**config.mk**
```make
export PLATFORM = asap7
export DESIGN_NAME = pipe_ctrl
export DESIGN_NICKNAME = d
export VERILOG_FILES = /design/src/rtl/pipe_ctrl.sv
export SDC_FILE = /design/constraint.sdc
export NUM_CORES = 1
export LEC_CHECK = 0
export BUFFER_PORTS_ARGS = -buffer_cell BUFx2_ASAP7_75t_R
export CAP_MARGIN = 10
export CORE_MARGIN = 1.2
export CORE_UTILIZATION = 50
export CORNER = TC
export DETAILED_ROUTE_END_ITERATION = 12
export PLACE_DENSITY = 0.87
export REMOVE_ABC_BUFFERS = 1
export SLEW_MARGIN = 20
export SYNTH_ARGS = -nofsm -noshare
export SYNTH_HDL_FRONTEND = slang
export SYNTH_SLANG_ARGS = --single-unit
```
**constraint.sdc**
```tcl
# times in ps, capacitances in fF
create_clock -name clock -period 642 [get_ports clock]
set_input_delay 128.4 -clock clock [delete_from_list [all_inputs] [get_ports clock]]
set_output_delay 128.4 -clock clock [all_outputs]
set_load 5 [all_outputs]
```
**src/rtl/pipe_ctrl.sv**
```systemverilog
// Hazard/sequencing controller for the 5-stage rv64IM pipeline: multi-cycle div/rem stall,
// taken-branch flush, load-use stall. Optional perf counters under `PIPE_CTRL_PERF_CNT_EN.
module pipe_ctrl #(
    parameter int unsigned MD_LATENCY = 8,
    parameter int unsigned CNT_W      = 6
) (
    input  logic        clock,
    input  logic        reset,
    input  logic [4:0]  id_rs1,
    input  logic [4:0]  id_rs2,
    input  logic        id_use_rs1,
    input  logic        id_use_rs2,
    input  logic        ex_load,
    input  logic        ex_wen,
    input  logic [4:0]  ex_rd,
    input  logic        ex_md_op,
    input  logic        ex_branch_taken,
    output logic        stall_pc,
    output logic        stall_if_id,
    output logic        flush_if_id,
    output logic        stall_id_ex,
    output logic        flush_id_ex,
    output logic        ex_bubble,
`ifdef PIPE_CTRL_PERF_CNT_EN
    output logic [63:0] perf_stall_cycles,
    output logic [63:0] perf_flush_cycles,
    output logic [63:0] perf_md_ops,
`endif
    output logic        md_busy
);

    localparam logic [0:0] RUN     = 1'b0;
    localparam logic [0:0] MD_WAIT = 1'b1;

    localparam bit MD_EN = (MD_LATENCY > 1);
    localparam logic [CNT_W-1:0] CNT_INIT = MD_EN ? CNT_W'(MD_LATENCY - 2) : '0;

    logic [0:0]       state_q, state_d;
    logic [CNT_W-1:0] cnt_q, cnt_d;
    logic             load_use;
    logic             md_enter;

    assign load_use = ex_load & ex_wen & (ex_rd != 5'd0) &
                      ((id_use_rs1 & (id_rs1 == ex_rd)) | (id_use_rs2 & (id_rs2 == ex_rd)));

    assign md_enter = !reset && (state_q == RUN) && MD_EN && ex_md_op;

    // Priority: multi-cycle EX op, then taken branch, then load-use; all outputs low in reset.
    always_comb begin
        state_d     = state_q;
        cnt_d       = cnt_q;
        stall_pc    = 1'b0;
        stall_if_id = 1'b0;
        flush_if_id = 1'b0;
        stall_id_ex = 1'b0;
        flush_id_ex = 1'b0;
        ex_bubble   = 1'b0;
        md_busy     = 1'b0;
        if (!reset) begin
            if (state_q == MD_WAIT) begin
                md_busy = 1'b1;
                if (cnt_q != '0) begin
                    stall_pc    = 1'b1;
                    stall_if_id = 1'b1;
                    stall_id_ex = 1'b1;
                    ex_bubble   = 1'b1;
                    cnt_d       = cnt_q - CNT_W'(1);
                end else begin
                    state_d = RUN;
                end
            end else if (md_enter) begin
                stall_pc    = 1'b1;
                stall_if_id = 1'b1;
                stall_id_ex = 1'b1;
                ex_bubble   = 1'b1;
                cnt_d       = CNT_INIT;
                state_d     = MD_WAIT;
            end else if (ex_branch_taken) begin
                flush_if_id = 1'b1;
                flush_id_ex = 1'b1;
            end else if (load_use) begin
                stall_pc    = 1'b1;
                stall_if_id = 1'b1;
                flush_id_ex = 1'b1;
            end
        end
    end

    always_ff @(posedge clock) begin
        if (reset) begin
            state_q <= RUN;
            cnt_q   <= '0;
        end else begin
            state_q <= state_d;
            cnt_q   <= cnt_d;
        end
    end

`ifdef PIPE_CTRL_PERF_CNT_EN
    always_ff @(posedge clock) begin
        if (reset) begin
            perf_stall_cycles <= '0;
            perf_flush_cycles <= '0;
            perf_md_ops       <= '0;
        end else begin
            perf_stall_cycles <= perf_stall_cycles + 64'(stall_pc);
            perf_flush_cycles <= perf_flush_cycles + 64'(flush_if_id);
            perf_md_ops       <= perf_md_ops + 64'(md_enter);
        end
    end
`endif

endmodule

```
==> summary by stage, run 1 <==
Drt
After detailed routing, the average wire length per cell comes to ~1.5 µm. The routed design has about 190 µm of wire. The routed layout has 728 vias. The residual antenna-violating net count after detailed routing is 0. In the routed design, unresolved DRC markers number 0. The via-per-instance ratio is roughly 5.7. Summed over all nets, wire length on M3 after detailed routing comes to roughly 80 µm. For this block, wires on M2 add up to 67 µm.

The number of DRC markers after the initial detailed-route iteration is 14. The count of TritonRoute iterations in the first routing pass is 3. Wire segments on M4 add up to between 20 and 25 µm in the final route.

Synth
The synthesis warning total is 1. The share of the Yosys chip area taken by registers is 0.242. The post-synthesis instance area is approximately 8.4 µm².

Counting flops and latches in the post-synthesis netlist gives 7. The count of unique library cells instantiated by Yosys is 19. Each instance of the synthesized netlist takes up on average around 0.12 µm².

The cell count after synthesis is 70.

GRT
Summed over all layers, the global routing overflow is 0. The global routing usage summed across all routing layers is 0.0613. The number of global-route vias before repair is about 760. The largest net degree at the start of global routing is 14. The first global-routing pass estimated 313 µm of wire.

Worst setup path
The kind of critical path is in -> out. In this run the worst path has a maximum fanout of 8. On the worst path, the slowest cell contributes a delay of approximately 41 ps. Data on the critical path is required at its endpoint by approximately 500 ps. The worst register-to-register path begins at state_q. Data arrives at the worst endpoint at about 300 ps. The kind of end point of the critical path is a primary output.

STA classifies the critical path startpoint as an input pin. The slowest library cell on the worst path is AND3x1_ASAP7_75t_R. Tracing the worst setup path back leads to its startpoint at reset. In this design, the critical path's most frequently occurring cell is BUFx2_ASAP7_75t_R. The critical path goes through BUFx2 -> INVx1 -> AND3x1 -> OA21x2 -> AO21x1 -> BUFx2. The buffer and inverter count on the worst path is 3. The cell type group with the largest total delay on the critical path is buffers and inverters.

Placement
The detailed-placement wirelength estimate is 164 µm. The worst setup slack after placement is approximately 220 ps. The count of buffers added on input and output ports is 29. Summing all placed instances gives a cell area of ~11 µm².

At the end of routability-driven placement, the weighted congestion stood at 0.496.

Floorplan
The die is approximately 6.5 µm wide. In this run the core area contains 14 standard-cell rows. The floorplan core area is 15.3 µm². The initial utilization of the core area, before any placement, comes to 0.551.

The area of the die is roughly 42 µm². The number of placed I/O pins is 30. In this run the vertical extent of the chip is 6.51 µm.

STA
The post-route worst hold slack is 74.6 ps. The final count of negative-setup-slack endpoints is 0. The largest clock skew in the final design is approximately 1.7 ps. Timing would allow up to around 2400 MHz.

For the pin with the worst max-slew slack, the measured transition is slightly below 100 ps. Dividing the final minimum period by the clock period gives 0.661. The final critical delay including setup and external delays is roughly 420 ps.

Once routing completed, OpenROAD measured the worst setup slack at 217 ps. The worst pin sits at a relative slew slack of 0.692. The final hold violation count came to 0.

The final-report max-slew violation count was 0. Setup repair after global routing left no endpoint under its margin. The final-layout setup total negative slack is 0 ps.

Clocking
The maximum clock insertion buffer count is 2. Clock latency on the worst-skew pair, taken at its later pin, is around 39 ps. In this run the number of H-tree levels came out at 1. The count of clock tree sinks is 7. In this run, CTS created clock tree buffers numbering 3. The number of resized instances in the post-cts repair step is 0. The root buffer selected by CTS is BUFx2_ASAP7_75t_R.

The clock tree from TritonCTS is built. Post-CTS timing repair inserted 0 buffers for setup. Buffers inserted to repair hold after CTS numbered 0. After clock tree synthesis, the clock-pin slew on the worst setup and hold paths is ~16 ps.

Power and ir drop
The internal power component is ~29 µW. The switching power as a share of total power is 0.316. The power per cell area is between 3000 and 4000 nW/µm². The worst supply voltage drop on vdd is between 1 and 1.5 mV. In this run the static leakage power is 0.00944 µW. The share of total power dissipated in sequential elements is 0.372.

In this run the power spent charging and discharging nets is approximately 13 µW. The clock share of power is 0.276. The logic gate share of total power is 0.352.

Layout
The library cell used most frequently in the layout, excluding fill and tap cells, is BUFx2_ASAP7_75t_R. The layout overhead on the synthesized area is 35.6%. The number of nets in the layout is roughly 120. In the final layout, the share of cells above drive strength 1 is 0.560. Once layout is done, the placed cells without fillers occupy 11.4 µm².

Leaving out fill and tap cells, the most frequent cells in the layout are BUFx2_ASAP7_75t_R, INVx1_ASAP7_75t_R, XNOR2x2_ASAP7_75t_R. The repair_antennas step left the layout with diodes totalling 0.

Flow run
The number of maximum-capacitance constraint violations is 0.

Hold path
The start point of the worst hold path is cnt_q[4]. The tightest min-delay check is of the reg -> reg type.

Status
The flow ran to the end, and the final reports show no timing, DRC or antenna violations.
## synth_stat cells (all sizes together)
cell | count | area share
BUF | 3 | 0.026
XNOR2 | 10 | 0.19
AND5 | 1 | 0.035
AO33 | 1 | 0.017
AND2 | 3 | 0.031
AND3 | 5 | 0.052
OA211 | 4 | 0.055
AO21 | 4 | 0.041
OA21 | 3 | 0.036
OR4 | 1 | 0.012
AOI21 | 3 | 0.041
OR3 | 6 | 0.062
INV | 10 | 0.052
NAND2 | 2 | 0.021
NOR2 | 1 | 0.010
AND4 | 5 | 0.062
OR5 | 1 | 0.014
DFFHQN | 7 | 0.24
## power groups by stage
stage               registers (µW)  logic (µW)  clock network, µW
global placement              15.9        14.5                  0
global route                  15.7        15.4               12.1
floorplan                     15.7        10.2                  0
detailed placement            15.9        14.6                  0
CTS                           15.5        14.7               11.6
finish                        15.5        14.7               11.5
## layout make-up
cell class | instances | area (µm²)
multi-input cells | 50 | 5.74
fillers | 99 | 3.86
clock buffers | 4 | 0.292
inverters | 10 | 0.437
repair buffers | 29 | 2.11
well taps | 28 | 0.816
flip-flops and latches | 7 | 2.04
## worst min-delay path: cells and delay by family, from the launching register on
family / cells / cell delay (ps)
AO/OA/AOI/OAI: 1 / 9
flip-flops: 1 / 57
AND/OR/NAND/NOR: 1 / 22
## stage by stage
stage          std cells  power, µW   util
3_5_place_dp         124       30.6  0.729
2_1_floorplan         67       26.0      -
5_1_grt              128       43.2  0.748
6_report             128       41.8  0.748
4_1_cts              128       41.8  0.748
3_3_place_gp         124       30.5  0.729
## state kept, by name, indices dropped and copies added (netlist names)
signal / count
cnt_q: 6
state_q: 1
## logic make-up after synthesis
| family | share of synthesized area |
|---|---|
| xor+xnor | 0.190 |
| flops | 0.242 |
| simple gates | 0.299 |
| compound gates | 0.192 |
| buf+inv | 0.0777 |
## worst paths after layout
kind	end	slack, ps	cells after the start
setup reg to reg	cnt_q[0]	420	4
setup / recovery	stall_if_id	217	6
hold reg to reg	cnt_q[4]	75	2
hold / removal	cnt_q[4]	75	2
## routing by layer
layer / part of all wire / GRT usage / vias up
M1: - / - / 307
M2: 0.35 / 0.109 / 357
M3: 0.42 / 0.101 / 45
M4: 0.13 / 0.0450 / 19
M5: 0.10 / 0.0523 / 0
M6: 0 / 0 / 0
M7: 0 / 0 / -
Note: power is estimated with default switching activity, not from simulation.
==> inputs of run 2 (changes only) <==
CORE_UTILIZATION = 42   (was 50)
PLACE_DENSITY = 0.78   (was 0.87)
clock period = 365 ps   (was 642 ps; I/O delays follow)
==> run 2 against run 1 <==
Compared with the run above: clock skew increased by 0.11 ps; design area increased by 1.0%; die area increased by 12%; combinational power increased by 76%; largest power group unchanged; sequential share of layout area decreased by 0.18 points; critical endpoint is now stall_pc.
==> summary by stage, run 2 (synthesized netlist as in run 1, its figures left out) <==
Flow run
The number of maximum-capacitance constraint violations came to 0 (unchanged).

Placement
The worst setup slack after placement is 51.1 ps (-166 ps). The global placer's final weighted congestion is 0.526 (+6.0%). The detailed-placement wirelength estimate is 161 µm (-2.0%). The instance area after placement is 11.3 µm² (+1.0%). The number of I/O port buffers is 29 (unchanged).

Hold path
The min-delay analysis places its worst path in the category in -> reg. The cell count of the worst hold path is 2 (unchanged). The worst hold path endpoint is cnt_q[4].

The start point of the worst hold path is reset.

Power and ir drop
The total power draw is 72.8 µW (+74%). The worst supply voltage drop on vdd is 1.95 mV (+74%). The leakage component of the power is 0.00944 µW (unchanged). The power per cell area is 6300 nW/µm² (+73%).

Worst setup path
The internal reg-to-reg setup slack came to 145 ps (-275 ps). The critical path arrival is 276 ps (-21 ps). STA classifies the critical path startpoint as a flop.

The origin of the critical flop-to-flop path is cnt_q[0]. The buffer and inverter count on the worst path is 1 (-2). Among cell families on the critical path, the largest total delay comes from compound AO/OA/AOI/OAI gates. The critical path goes through AND5x2 -> AOI21x1 -> OA21x2 -> AO21x1 -> BUFx2.

The reg-to-reg endpoint is cnt_q[2]. The origin of the worst setup path is cnt_q[0]. The depth of the worst register-to-register path was 4 (unchanged).

Among all stages on the critical path, the largest delay is contributed by DFFHQNx1_ASAP7_75t_R. The kind of critical path is reg -> out. The data required time of the critical path is 292 ps (-222 ps). The kind of end point of the critical path is a primary output. The maximum fanout along the worst path is 7 (-1). The delay of the slowest critical-path stage is 77 ps (+37 ps).

Clocking
The clock network latency to the later pin of the worst-skew pair is 38 ps (about the same). The maximum clock insertion buffer count came to 2 (unchanged). The root buffer selected by CTS is BUFx2_ASAP7_75t_R.

The number of H-tree levels is 1 (unchanged). The number of buffers added by the clock tree synthesis step is 3 (unchanged). The clock tree from TritonCTS is built.

The number of resized instances in the post-cts repair step was 0 (unchanged). The count of clock tree sinks is 7 (unchanged). The post-CTS setup buffer count is 0 (unchanged). The post-cts hold buffer count is 0 (unchanged). The clock edge transition at the registers on the reported setup and hold paths came to 15 ps (about the same).

GRT
The largest net degree at the start of global routing was 14 (unchanged). The global-route wire length before repair is 312 µm (-0.32%). The global routing usage summed across all routing layers is 0.0507 (-0.0106). The number of global-route vias before repair is 764 (+0.13%). The remaining global-route overflow is 0 (unchanged).

Layout
The largest registers in the layout are cnt_q: 6 flops, state_q: 1 flops. The finished layout cell area is 11.6 µm² (+1.0%). The top cell types in the final layout, fill and taps aside, are BUFx2_ASAP7_75t_R, INVx1_ASAP7_75t_R, XNOR2x2_ASAP7_75t_R.

The antenna diode count is 0 (unchanged). The area of all sequential standard cells is 2.04 µm² (unchanged). The layout filler cell count is 107 (+8.1%).

The number of nets in the layout came to 124 (unchanged). The share of post-route cells with drive strength above 1 came to 0.560 (unchanged). The flip-flop count of the largest register, all copies and words added is 6 (unchanged). The area of combinational cells with multiple inputs is 5.74 µm² (unchanged). The commonest non-fill, non-tap cell in the layout is BUFx2_ASAP7_75t_R.

The register with the most flip-flops in the final layout is cnt_q. The layout overhead on the synthesized area is 37.0%.

Floorplan
The area of the die is 47.4 µm² (+12%). The die extent in x is 6.88 µm (+5.8%). The starting density of the core is 0.441 (-0.110). The floorplan core area is 19.1 µm² (+25%). The cell row count came to 16 (+2). The number of placed I/O pins is 30 (unchanged). The floorplan die height is 6.88 µm (+5.8%).

STA
The final hold violation count was 0 (unchanged). Setup repair after global routing left no endpoint under its margin. The headroom to the max-slew limit was 0.696 (+0.00392). The transition time of the tightest slew-check pin is 97.2 ps (-1.25 ps). The final-report max-slew violation count is 0 (unchanged). The worst-case setup margin in the final layout is 16.4 ps (-201 ps).

The post-route fraction of the period consumed by the critical path is 0.955. The smallest clock period supported by the final layout is computed as 349 ps. The largest clock skew in the final design was 1.82 ps (+0.108 ps). Derived from the worst setup path, the maximum achievable clock frequency is between 2000 and 3000 MHz.

The post-route worst hold slack came to 47.3 ps (-27.3 ps). The final-layout setup total negative slack is 0 ps (unchanged). The final count of negative-setup-slack endpoints is 0 (unchanged).

Drt
The residual antenna-violating net count after detailed routing is 0 (unchanged). The total length of routed wires was 191 µm (-0.52%). The count of TritonRoute iterations in the first routing pass is 2 (-1). The via-per-instance ratio was 5.86 (+3.0%). The overall via count from detail_route is 773 (+6.2%). The residual DRC count is 0 (unchanged). The wire length per cell after detailed routing was 1.45 µm (-3.5%).

The number of DRC markers after the initial detailed-route iteration is 49 (+35).

Status
The run finished with clean final reports.
==> run 2: cell counts in the layout (fill, tap and decap cells not counted) <==
No cell type changed its count.
==> run 2: worst reg2reg max path, stage delays in order, from the launching register on <==
cell and delay [ps]:
DFFHQNx1_ASAP7_75t_R 77, AND5x2_ASAP7_75t_R 50, AOI21x1_ASAP7_75t_R 20, OR3x1_ASAP7_75t_R 35, OA211x2_ASAP7_75t_R 35
==> run 2: per-stage QoR <==
stage | util | std cells
6_report | 0.604 | 132
3_5_place_dp | 0.589 | 128
4_1_cts | 0.604 | 132
2_1_floorplan | - | 67
3_3_place_gp | 0.589 | 128
5_1_grt | 0.604 | 132
==> run 2: where the power goes <==
group,internal [µW],switching (µW),total (µW)
clock network,11.0,8.64,19.7
logic,14.5,11.3,25.8
registers,24.7,2.63,27.3
==> run 2: final cells by class <==
cell class	instances	share of cell area
sequential	7	0.177
tap	32	0.0807
multi-input combinational	50	0.497
inverter	10	0.0378
timing repair buffer	29	0.183
clock buffer	4	0.0252
==> run 2: worst max-delay path by stage <==
stage                        endpoint  slack (ps)  cells past startpoint
after floorplan           stall_if_id          47                      4
after detailed placement  stall_if_id          51                      6
after global routing      stall_if_id           8                      5
after CTS                 stall_if_id          17                      5
after global placement    stall_if_id          52                      6
final                        stall_pc          16                      5
==> run 2: layer usage <==
metal	up-vias	wire length [µm]	global-route usage
M1	307	-	-
M2	384	61	0.103
M3	62	83	0.0769
M4	20	28	0.0334
M5	0	17	0.0413
M6	0	0	0
M7	-	0	0
